[src/rtl/stream_demux_reg.sv]
// stream_demux_reg: registered 1-to-NUM_CH valid/ready demux, one holding slot per channel.
// Optional broadcast input enabled by defining STREAM_DEMUX_BROADCAST_EN.
module stream_demux_reg #(
  parameter int DATA_W = 8,
  parameter int NUM_CH = 4,
  parameter int SEL_W  = $clog2(NUM_CH)
) (
  input  logic                     clk,
  input  logic                     rst,
  input  logic                     in_valid,
  output logic                     in_ready,
  input  logic [DATA_W-1:0]        din,
  input  logic [SEL_W-1:0]         sel,
`ifdef STREAM_DEMUX_BROADCAST_EN
  input  logic                     bcast,
`endif
  output logic [NUM_CH-1:0]        out_valid,
  input  logic [NUM_CH-1:0]        out_ready,
  output logic [NUM_CH*DATA_W-1:0] dout,
  output logic [7:0]               drop_cnt
);

  logic [NUM_CH-1:0]        valid_q, valid_d;
  logic [NUM_CH*DATA_W-1:0] data_q, data_d;
  logic [7:0]               drop_q, drop_d;

  logic [NUM_CH-1:0] hit;
  logic [NUM_CH-1:0] slot_free;
  logic [NUM_CH-1:0] load;
  logic              in_range;
  logic              bc;
  logic              fire;
  logic              drop;

`ifdef STREAM_DEMUX_BROADCAST_EN
  assign bc = bcast;
`else
  assign bc = 1'b0;
`endif

  // One-hot decode of sel; an out-of-range sel leaves hit all zero.
  always_comb begin
    hit = '0;
    for (int i = 0; i < NUM_CH; i++) begin
      hit[i] = (sel == SEL_W'(i));
    end
  end

  assign in_range  = |hit;
  assign slot_free = ~valid_q | out_ready;

  // Ready depends only on the addressed slot(s); dropped words are always taken.
  always_comb begin
    in_ready = 1'b1;
    if (bc) begin
      in_ready = &slot_free;
    end else if (in_range) begin
      in_ready = |(hit & slot_free);
    end
  end

  assign fire = in_valid & in_ready;
  assign drop = fire & ~bc & ~in_range;

  // Per-slot load enables; broadcast loads every slot in the same edge.
  always_comb begin
    load = '0;
    if (fire) begin
      load = bc ? {NUM_CH{1'b1}} : hit;
    end
  end

  // Slot next state: load wins, otherwise a drain empties the slot.
  always_comb begin
    valid_d = load | (valid_q & ~out_ready);
    data_d  = data_q;
    for (int i = 0; i < NUM_CH; i++) begin
      if (load[i]) begin
        data_d[i*DATA_W +: DATA_W] = din;
      end
    end
  end

  // Saturating count of discarded out-of-range words.
  always_comb begin
    drop_d = drop_q;
    if (drop && (drop_q != 8'hFF)) begin
      drop_d = drop_q + 8'd1;
    end
  end

  // State registers; reset clears slots, payloads and the drop count.
  always_ff @(posedge clk or posedge rst) begin
    if (rst) begin
      valid_q <= '0;
      data_q  <= '0;
      drop_q  <= '0;
    end else begin
      valid_q <= valid_d;
      data_q  <= data_d;
      drop_q  <= drop_d;
    end
  end

  assign out_valid = valid_q;
  assign dout      = data_q;
  assign drop_cnt  = drop_q;

endmodule

[config.mk]
export PLATFORM = asap7
export DESIGN_NAME = stream_demux_reg
export DESIGN_NICKNAME = d
export VERILOG_FILES = /design/src/rtl/stream_demux_reg.sv
export SDC_FILE = /design/constraint.sdc
export NUM_CORES = 1
export LEC_CHECK = 0
export BUFFER_PORTS_ARGS = -buffer_cell BUFx2_ASAP7_75t_R
export CORE_MARGIN = 0.75
export CORE_UTILIZATION = 25
export CORNER = BC
export CTS_CLUSTER_SIZE = 24
export DETAILED_ROUTE_END_ITERATION = 7
export PLACE_DENSITY = 0.46
export SYNTH_ARGS = -nofsm -noshare
export SYNTH_HDL_FRONTEND = slang
export SYNTH_SLANG_ARGS = --single-unit
[constraint.sdc]
# times in ps, capacitances in fF
create_clock -name clk -period 187 [get_ports clk]
set_input_delay 9.35 -clock clk [delete_from_list [all_inputs] [get_ports clk]]
set_output_delay 9.35 -clock clk [all_outputs]
set_load 2 [all_outputs]
==> flow_summary_export.csv, run 1 <==
group,metric,value,unit
die,core,102,um^2
place,port_buffers,53,
die,die_height,11.8,um
sta,worst_slew_pin_slew,107,ps
cts,htreeDepth,2,
sta,relSlewSlack,0.666,
logic_synthesis,synth_top_area_share,0.516,
setup_path,critical_path_arrival,169,ps
cts,clock_latency,37,ps
cts,cts_buffer_depth,2,
sta,skew,2.31,ps
setup_path,path_cells,"OR2x6 > OA211x2 > AO21x1 > BUFx2",
die,rows,37,
place,placedCellCount,340,
logic_synthesis,syn_inst,186,
sta,whs,1.83,ps
cts,cts_inserted_buffers,5,
logic_synthesis,synth_seq_cells,36,
route,final_antenna_net_count,0,
route,vias_per_cell,5.27,
sta,slew_violations,0,
power,leakagePower,15.1,nW
setup_path,worstPathRequired,178,ps
setup_path,cpPeakStageDelay,47,ps
finish,multiInputGateArea,9.04,um^2
job,maxCapViolCount,0,
logic_synthesis,yosysMostFrequentCell,"INVx1",
finish,antenna_cells,0,
logic_synthesis,synth_area,26.4,um^2
logic_synthesis,yosys_warnings,1,
global_routing,m2_usage,0.131,
global_routing,grt_use_m3,0.103,
finish,area.sequential,13.6,um^2
route,dr.first_iter.drc_count,61,
logic_synthesis,synth.avg_cell_area,0.142,um^2
logic_synthesis,synth_top_area_cell,"DFFASRHQNx1",
power,p_per_area,21800,mW/mm^2
logic_synthesis,async_flop_share,1.00,
global_routing,grt_max_degree,22,
place,place_area,32.8,um^2
setup_path,crit_family,"flip-flops",
setup_path,critPathCaptureType,"output pin",
cts,cts.sinks,36,
route,drt-pass1-iter-count,2,
global_routing,grt.overflow.total,0,
global_routing,grt_pass1_wl,942,um
sta,rsz0062_at_grt,"false",
finish,area_growth,30.1,%
cts,clk_pin_slew,22,ps
logic_synthesis,synth_area_leaders,"DFFASRHQNx1 52%, OA21x2 9.6%, INVx1 7.6%, AO21x1 5.6%, AND4x2 3.5%",
place,dp_hpwl,447,um
setup_path,path_max_fanout,11,
status,outcome,"complete, no violations",
global_routing,grt_pass1_vias,1842,
finish,layoutNonFillerInstCount,360,
setup_path,critPathBufInv,1,
route,vias,1898,
place,gp_congestion,0.504,
logic_synthesis,ys.flop_type,"DFFASRHQNx1",
logic_synthesis,synth_cell_type_count,27,
setup_path,start_kind,"flop",
finish,drive_gt1_frac,0.420,
sta,min_period_over_period,0.955,
finish,fin_nets,305,
cts,root_buffer,"BUFx2",
global_routing,grt_usage,0.0552,
logic_synthesis,synth_seq_area_share,0.516,
worst_hold_path,hp-class,"in2reg",
sta,setup_viol,0,
setup_path,cp_slowest_cell,"DFFASRHQNx1",
finish,final_area,34.4,um^2
route,wire_per_inst,1.68,um
global_routing,m4_usage,0.0233,
global_routing,top_usage_layer,"M2",
sta,setup_tns,0,ps
power,peakVddDrop,4.56,mV
die,initial_core_util,0.258,
route,drt-total-wl,603,um
sta,period_minus_slack,178,ps
power,finalPower,0.750,mW
die,die_x,11.8,um
route,route.detailed.drc,0,
cts,cts_tree,"done",
setup_path,worstSetupPathType,"reg2out",
logic_synthesis,yosys-top-cells-count,"46 x INVx1, 36 x DFFASRHQNx1, 25 x OA21x2",
die,die-area,139,um^2
die,io_pins,62,
finish,fillers,566,
sta,final_hold_viol_count,0,
sta,max_freq,5.60,GHz
==> worst paths after layout <==
check,start,end,slack (ps),cells past startpoint
setup / recovery,out_valid[3],in_ready,9,4
hold / removal,din[6],dout[14],2,3
setup reg to reg,out_valid[1],dout[12],25,4
hold reg to reg,dout[4],dout[4],40,1
max in group asynchronous,rst,dout[27],123,4
min in group asynchronous,rst,dout[4],3,3
==> timing repair <==
item,4_1_cts,5_1_grt
endpoints found under the setup margin,0,1
hold endpoints to repair,34,1
hold buffers,13,1
gates resized for setup,0,1
setup buffers,0,1
==> metrics by stage <==
stage          worst slack [ps]   util
4_1_cts                   0.181  0.333
6_report                   8.50  0.336
3_3_place_gp               42.0  0.320
3_5_place_dp               41.0  0.320
5_1_grt                   0.427  0.336
2_1_floorplan              49.6      -
==> worst register-to-register path: cells and delay by family (launching register included) <==
kind,cells,stage delay [ps]
AO/OA/AOI/OAI,2,56
buffers and inverters,1,19
flip-flops,1,51
AND/OR/NAND/NOR,1,24
==> placed cells by master, fill, tap and decap left out, drive strengths merged <==
cell,instances
OA211,2
NAND2,4
OAI21,1
NOR2,2
NAND3,1
OR3,2
OR2,4
OA21,25
TIELO,8
INV,48
TIEHI,36
AND4,9
AND3,1
OR5,8
AO21,17
DFFASRHQN,36
BUF,74
AOI21,8
==> cell families (layout without fill, tap and decap cells) <==
kind of cell	count (synthesis)	count (layout)	synth area share
AND/OR/NAND/NOR	31	31	0.137
other	2	44	0.00331
buffers and inverters	64	122	0.142
flip-flops	36	36	0.516
AO/OA/AOI/OAI	53	53	0.201
==> state kept, by name, indices dropped and copies added (netlist names) <==
name / flops
dout: 32
out_valid: 4
==> layout make-up <==
| class | instances | area share |
|---|---|---|
| tie | 44 | 0.0559 |
| tap | 74 | 0.0627 |
| clock buffer | 5 | 0.0106 |
| timing repair buffer | 69 | 0.149 |
| sequential | 36 | 0.397 |
| multi-input combinational | 84 | 0.263 |
| inverter | 48 | 0.0627 |
==> routing by layer <==
metal | vias up | routed length, um
M7 | - | 0
M4 | 36 | 53
M1 | 748 | -
M5 | 0 | 25
M3 | 93 | 268
M6 | 0 | 0
M2 | 1021 | 257
==> where the power goes <==
part | internal, mW | switching (mW)
logic | 0.136 | 0.140
registers | 0.327 | 0.0230
clock network | 0.0365 | 0.0880
Power figures use the tool's default switching activity.
==> run 2, diff against run 1 <==
Settings changed: CELL_PAD_IN_SITES_DETAIL_PLACEMENT set to 1, CELL_PAD_IN_SITES_GLOBAL_PLACEMENT set to 2, PLACE_DENSITY 0.46 to 0.64.
==> run 2 against run 1 <==
- flip-flop and latch count did not move
- global-route usage increased by 0.10 points
- critical endpoint unchanged
- non-clock buffer count is 1 higher
==> flow_summary_export.csv, run 2 (synthesis results as in run 1) <==
group,metric,value,unit
power,p_per_area,21800,mW/mm^2
finish,antenna_cells,0,
sta,rsz0062_at_grt,"false",
global_routing,grt_pass1_vias,1912,
power,peakVddDrop,4.19,mV
setup_path,worstPathRequired,178,ps
setup_path,cp_slowest_cell,"DFFASRHQNx1",
finish,final_common_cell,"BUFx2",
power,finalPower,0.752,mW
sta,final_hold_viol_count,0,
sta,setup_tns,0,ps
place,dp_hpwl,451,um
setup_path,start_kind,"flop",
sta,setup_viol,0,
global_routing,grt_max_degree,37,
place,dp_slack,42.8,ps
sta,relSlewSlack,0.727,
place,port_buffers,53,
finish,fin_nets,306,
worst_hold_path,hp-class,"in2reg",
sta,layout_setup_ws,6.03,ps
sta,min_period_over_period,0.968,
cts,htreeDepth,2,
finish,drive_gt1_frac,0.422,
global_routing,grt_usage,0.0562,
die,core,102,um^2
die,io_pins,62,
job,maxCapViolCount,0,
cts,cts_tree,"done",
route,vias,1977,
status,outcome,"complete, no violations",
place,gp_congestion,0.517,
setup_path,critPathCaptureType,"output pin",
die,die_height,11.8,um
cts,cts_buffer_depth,2,
setup_path,path_max_fanout,11,
sta,max_freq,5.53,GHz
cts,cts_inserted_buffers,5,
route,drt-total-wl,625,um
setup_path,worstSetupPathType,"reg2out",
finish,layoutNonFillerInstCount,361,
cts,cts.sinks,36,
route,dr.first_iter.drc_count,48,
die,die-area,139,um^2
finish,largest_reg_flops,32,
route,drt-pass1-iter-count,2,
route,final_antenna_net_count,0,
power,leakagePower,15.1,nW
sta,whs,1.46,ps
cts,root_buffer,"BUFx2",
setup_path,critical_path_arrival,172,ps
route,wire_per_inst,1.73,um
finish,final_cell_mix,"72 x BUFx2, 46 x INVx1, 36 x DFFASRHQNx1, 36 x TIEHIx1, 25 x OA21x2",
route,route.detailed.drc,0,
finish,area_growth,30.2,%
sta,period_minus_slack,181,ps
die,rows,37,
place,placedCellCount,341,
die,die_x,11.8,um
sta,slew_violations,0,
sta,skew,0.677,ps
die,initial_core_util,0.258,
sta,worst_slew_pin_slew,87.2,ps
global_routing,grt.overflow.total,0,
cts,clock_latency,37,ps
route,vias_per_cell,5.48,
cts,clk_pin_slew,23,ps
setup_path,cpPeakStageDelay,47,ps
setup_path,path_cells,"OR2x6 > OA211x2 > AO21x1 > BUFx2",
global_routing,grt_pass1_wl,961,um
run 2: cell count changes in the layout (fill, tap and decap cells not counted):
cell / before / now
BUFx6f: 1 / 0
BUFx3: 1 / 3
run 2: critical path, delay by kind of cell, from the launching register on:
kind	cells	cell delay, ps
buffers and inverters	1	16
flip-flops	1	47
AND/OR/NAND/NOR	1	28
AO/OA/AOI/OAI	2	42
run 2: power breakdown:
part           internal (mW)  leakage [nW]  switching (mW)
logic                  0.136          10.5           0.141
clock network         0.0365         0.217          0.0887
registers              0.327          4.37          0.0231
total                  0.499          15.1           0.253
run 2: metrics by stage:
stage,util,area [um^2]
2_1_floorplan,-,28.3
3_3_place_gp,0.321,32.9
3_5_place_dp,0.321,32.9
4_1_cts,0.334,34.3
5_1_grt,0.336,34.4
6_report,0.336,34.4
run 2: layer usage:
metal | GRT usage | wire, um | up-vias | part of all wire
M1 | - | - | 750 | -
M2 | 0.141 | 278 | 1078 | 0.44
M3 | 0.0967 | 263 | 119 | 0.42
M4 | 0.0244 | 59 | 30 | 0.094
M5 | 0.0172 | 23 | 0 | 0.037
M6 | 0 | 0 | 0 | 0
M7 | 0 | 0 | - | 0
run 2: worst paths after layout:
kind,start,end,slack (ps),cells after the start
setup reg to reg,out_valid[2],dout[23],40,3
max in group asynchronous,rst,dout[8],156,4
hold reg to reg,dout[3],dout[3],40,1
hold / removal,din[1],dout[25],1,3
setup / recovery,out_valid[3],in_ready,6,4
min in group asynchronous,rst,dout[3],6,4
run 2: timing repair:
item                       4_1_cts  5_1_grt
setup endpoints to repair        1        1
setup buffers                    0        1
hold buffers                    13        1
hold endpoints to repair        51        1
resized for setup                1        0
run 2: layout make-up:
class / instances / area, um^2
Clock buffer: 5 / 0.365
Tie cell: 44 / 1.92
Sequential cell: 36 / 13.6
Multi-Input combinational cell: 84 / 9.04
Timing Repair Buffer: 70 / 5.15
Fill cell: 619 / 68.1
Inverter: 48 / 2.16
Tap cell: 74 / 2.16
==> run 3, diff against run 2 <==
Settings changed: RECOVER_POWER set to 25, SETUP_SLACK_MARGIN set to 30.0.
==> run 3 against run 2 <==
- combinational power is essentially flat
- sequential share of layout area fell by 0.12 points
- via count grew 1.3%
- register-to-register slack got worse by 15 ps
- critical endpoint unchanged
- non-clock buffer count increased by 1
- critical path type unchanged
- highest routed layer unchanged
- count of clock-buffer cells in the layout did not move
- total power grew 0.22%
- critical path depth unchanged
- clock skew about the same
- hold slack improved by 0.26 ps
==> flow_summary_export.csv, run 3 (synthesis results as in run 1) <==
group,metric,value,unit
cts,clk_pin_slew,22,ps
cts,cts_buffer_depth,2,
finish,final_cell_mix,"71 x BUFx2, 46 x INVx1, 36 x DFFASRHQNx1, 36 x TIEHIx1, 25 x OA21x2",
setup_path,crit_family,"flip-flops",
die,rows,37,
global_routing,grt_usage,0.0569,
sta,relSlewSlack,0.607,
finish,layoutNonFillerInstCount,362,
power,switchingPower,0.253,mW
place,gp_congestion,0.517,
route,final_antenna_net_count,0,
power,peakVddDrop,4.20,mV
cts,clock_latency,37,ps
power,p_per_area,21800,mW/mm^2
setup_path,critPathBufInv,1,
die,core,102,um^2
global_routing,grt.overflow.total,0,
worst_hold_path,hp-class,"in2reg",
setup_path,path_cells,"OR3x1 > OA211x2 > AO21x1 > BUFx3",
status,outcome,"complete, no violations",
finish,fin_util,0.337,
global_routing,grt_max_degree,37,
finish,fillers,619,
die,initial_core_util,0.258,
sta,skew,0.682,ps
finish,antenna_cells,0,
power,pwr-share-comb,0.370,
sta,final_hold_viol_count,0,
job,maxCapViolCount,0,
finish,area_growth,30.6,%
power,leakagePower,15.3,nW
setup_path,critical_path_arrival,162,ps
global_routing,grt_pass1_wl,972,um
place,dp_hpwl,451,um
cts,cts.sinks,36,
place,port_buffers,53,
finish,multiInputGateArea,9.04,um^2
cts,cts_tree,"done",
sta,min_period_over_period,0.918,
route,drt-pass1-iter-count,3,
route,drt-total-wl,633,um
setup_path,r2r_cells,5,
setup_path,rrSetupSlack,24,ps
finish,drive_gt1_frac,0.424,
finish,final_common_cell,"BUFx2",
setup_path,worstPathRequired,178,ps
route,dr.first_iter.drc_count,72,
route,wire_per_inst,1.75,um
power,finalPower,0.754,mW
finish,largest_reg_flops,32,
sta,setup_tns,0,ps
setup_path,cp_slowest_cell,"DFFASRHQNx1",
power,pwr-share-clk,0.166,
die,die-area,139,um^2
die,io_pins,62,
setup_path,critPathCaptureType,"output pin",
place,placedCellCount,341,
sta,slew_violations,0,
cts,cts_inserted_buffers,5,
route,route.detailed.drc,0,
cts,htreeDepth,2,
finish,fin_nets,307,
power,p_int,0.501,mW
sta,worst_slew_pin_slew,126,ps
power,power_frac_seq,0.464,
sta,setup_viol,0,
global_routing,grt_pass1_vias,1930,
setup_path,cpPeakStageDelay,45,ps
setup_path,worstSetupPathType,"reg2out",
setup_path,path_max_fanout,2,
route,vias,2003,
power,p_sw_frac,0.336,
die,die_x,11.8,um
die,die_height,11.8,um
finish,area.sequential,13.6,um^2
cts,root_buffer,"BUFx2",
sta,period_minus_slack,172,ps
sta,max_freq,5.83,GHz
setup_path,start_kind,"flop",
setup_path,cp.depth,4,
sta,whs,1.72,ps
route,vias_per_cell,5.53,
sta,rsz0062_at_grt,"true",
worst_hold_path,holdPathStages,3,
## run 3: changes by cell type in the layout (fill, tap and decap cells not counted)
cell,change
BUFx2,-1
BUFx3,+2
## run 3: layer usage
metal  share of wire  wire length [um]  global-route usage
M6                 0                 0                   0
M7                 0                 0                   0
M4             0.096                61              0.0247
M2              0.44               280               0.141
M5             0.038                24              0.0178
M3              0.42               266              0.0985
## run 3: final cells by class
class                   instances  share of cell area
tie cells                      44              0.0557
flip-flops and latches         36               0.395
clock buffers                   5              0.0106
repair buffers                 71               0.152
well taps                      74              0.0625
multi-input cells              84               0.262
inverters                      48              0.0625
## run 3: power groups by stage
| stage | clock [mW] | sequential (mW) | combinational, mW |
|---|---|---|---|
| CTS | 0.129 | 0.350 | 0.282 |
| finish | 0.125 | 0.350 | 0.279 |
| floorplan | 0 | 0.356 | 0.191 |
| global route | 0.135 | 0.353 | 0.295 |
| detailed placement | 0 | 0.359 | 0.271 |
| global placement | 0 | 0.359 | 0.270 |
## run 3: worst paths after layout
kind	start	endpoint
max	out_valid[1]	in_ready
max reg2reg	out_valid[1]	dout[11]
min	din[1]	dout[25]
min reg2reg	dout[3]	dout[3]
max in group asynchronous	rst	dout[29]
min in group asynchronous	rst	dout[3]
## run 3: timing repair
| action | 4_1_cts | 5_1_grt |
|---|---|---|
| pin swaps | 2 | 1 |
| endpoints found under the setup margin | 1 | 1 |
| hold endpoints to repair | 50 | 1 |
| gates resized for setup | 2 | 0 |
| setup buffers | 2 | 1 |
| hold buffers | 12 | 1 |
## run 3: worst register-to-register path: stages, from the launching register on
cell	delay [ps]
DFFASRHQNx1	45
BUFx3	16
BUFx3	14
OA211x2	33
NAND2x2	23
OA21x2	21
## run 3: metrics by stage
step	area, um^2	worst slack [ps]
floorplan	28.3	49.6
global placement	32.9	42.4
detailed placement	32.9	42.8
CTS	34.4	14.2
global route	34.5	11.4
finish	34.5	15.4
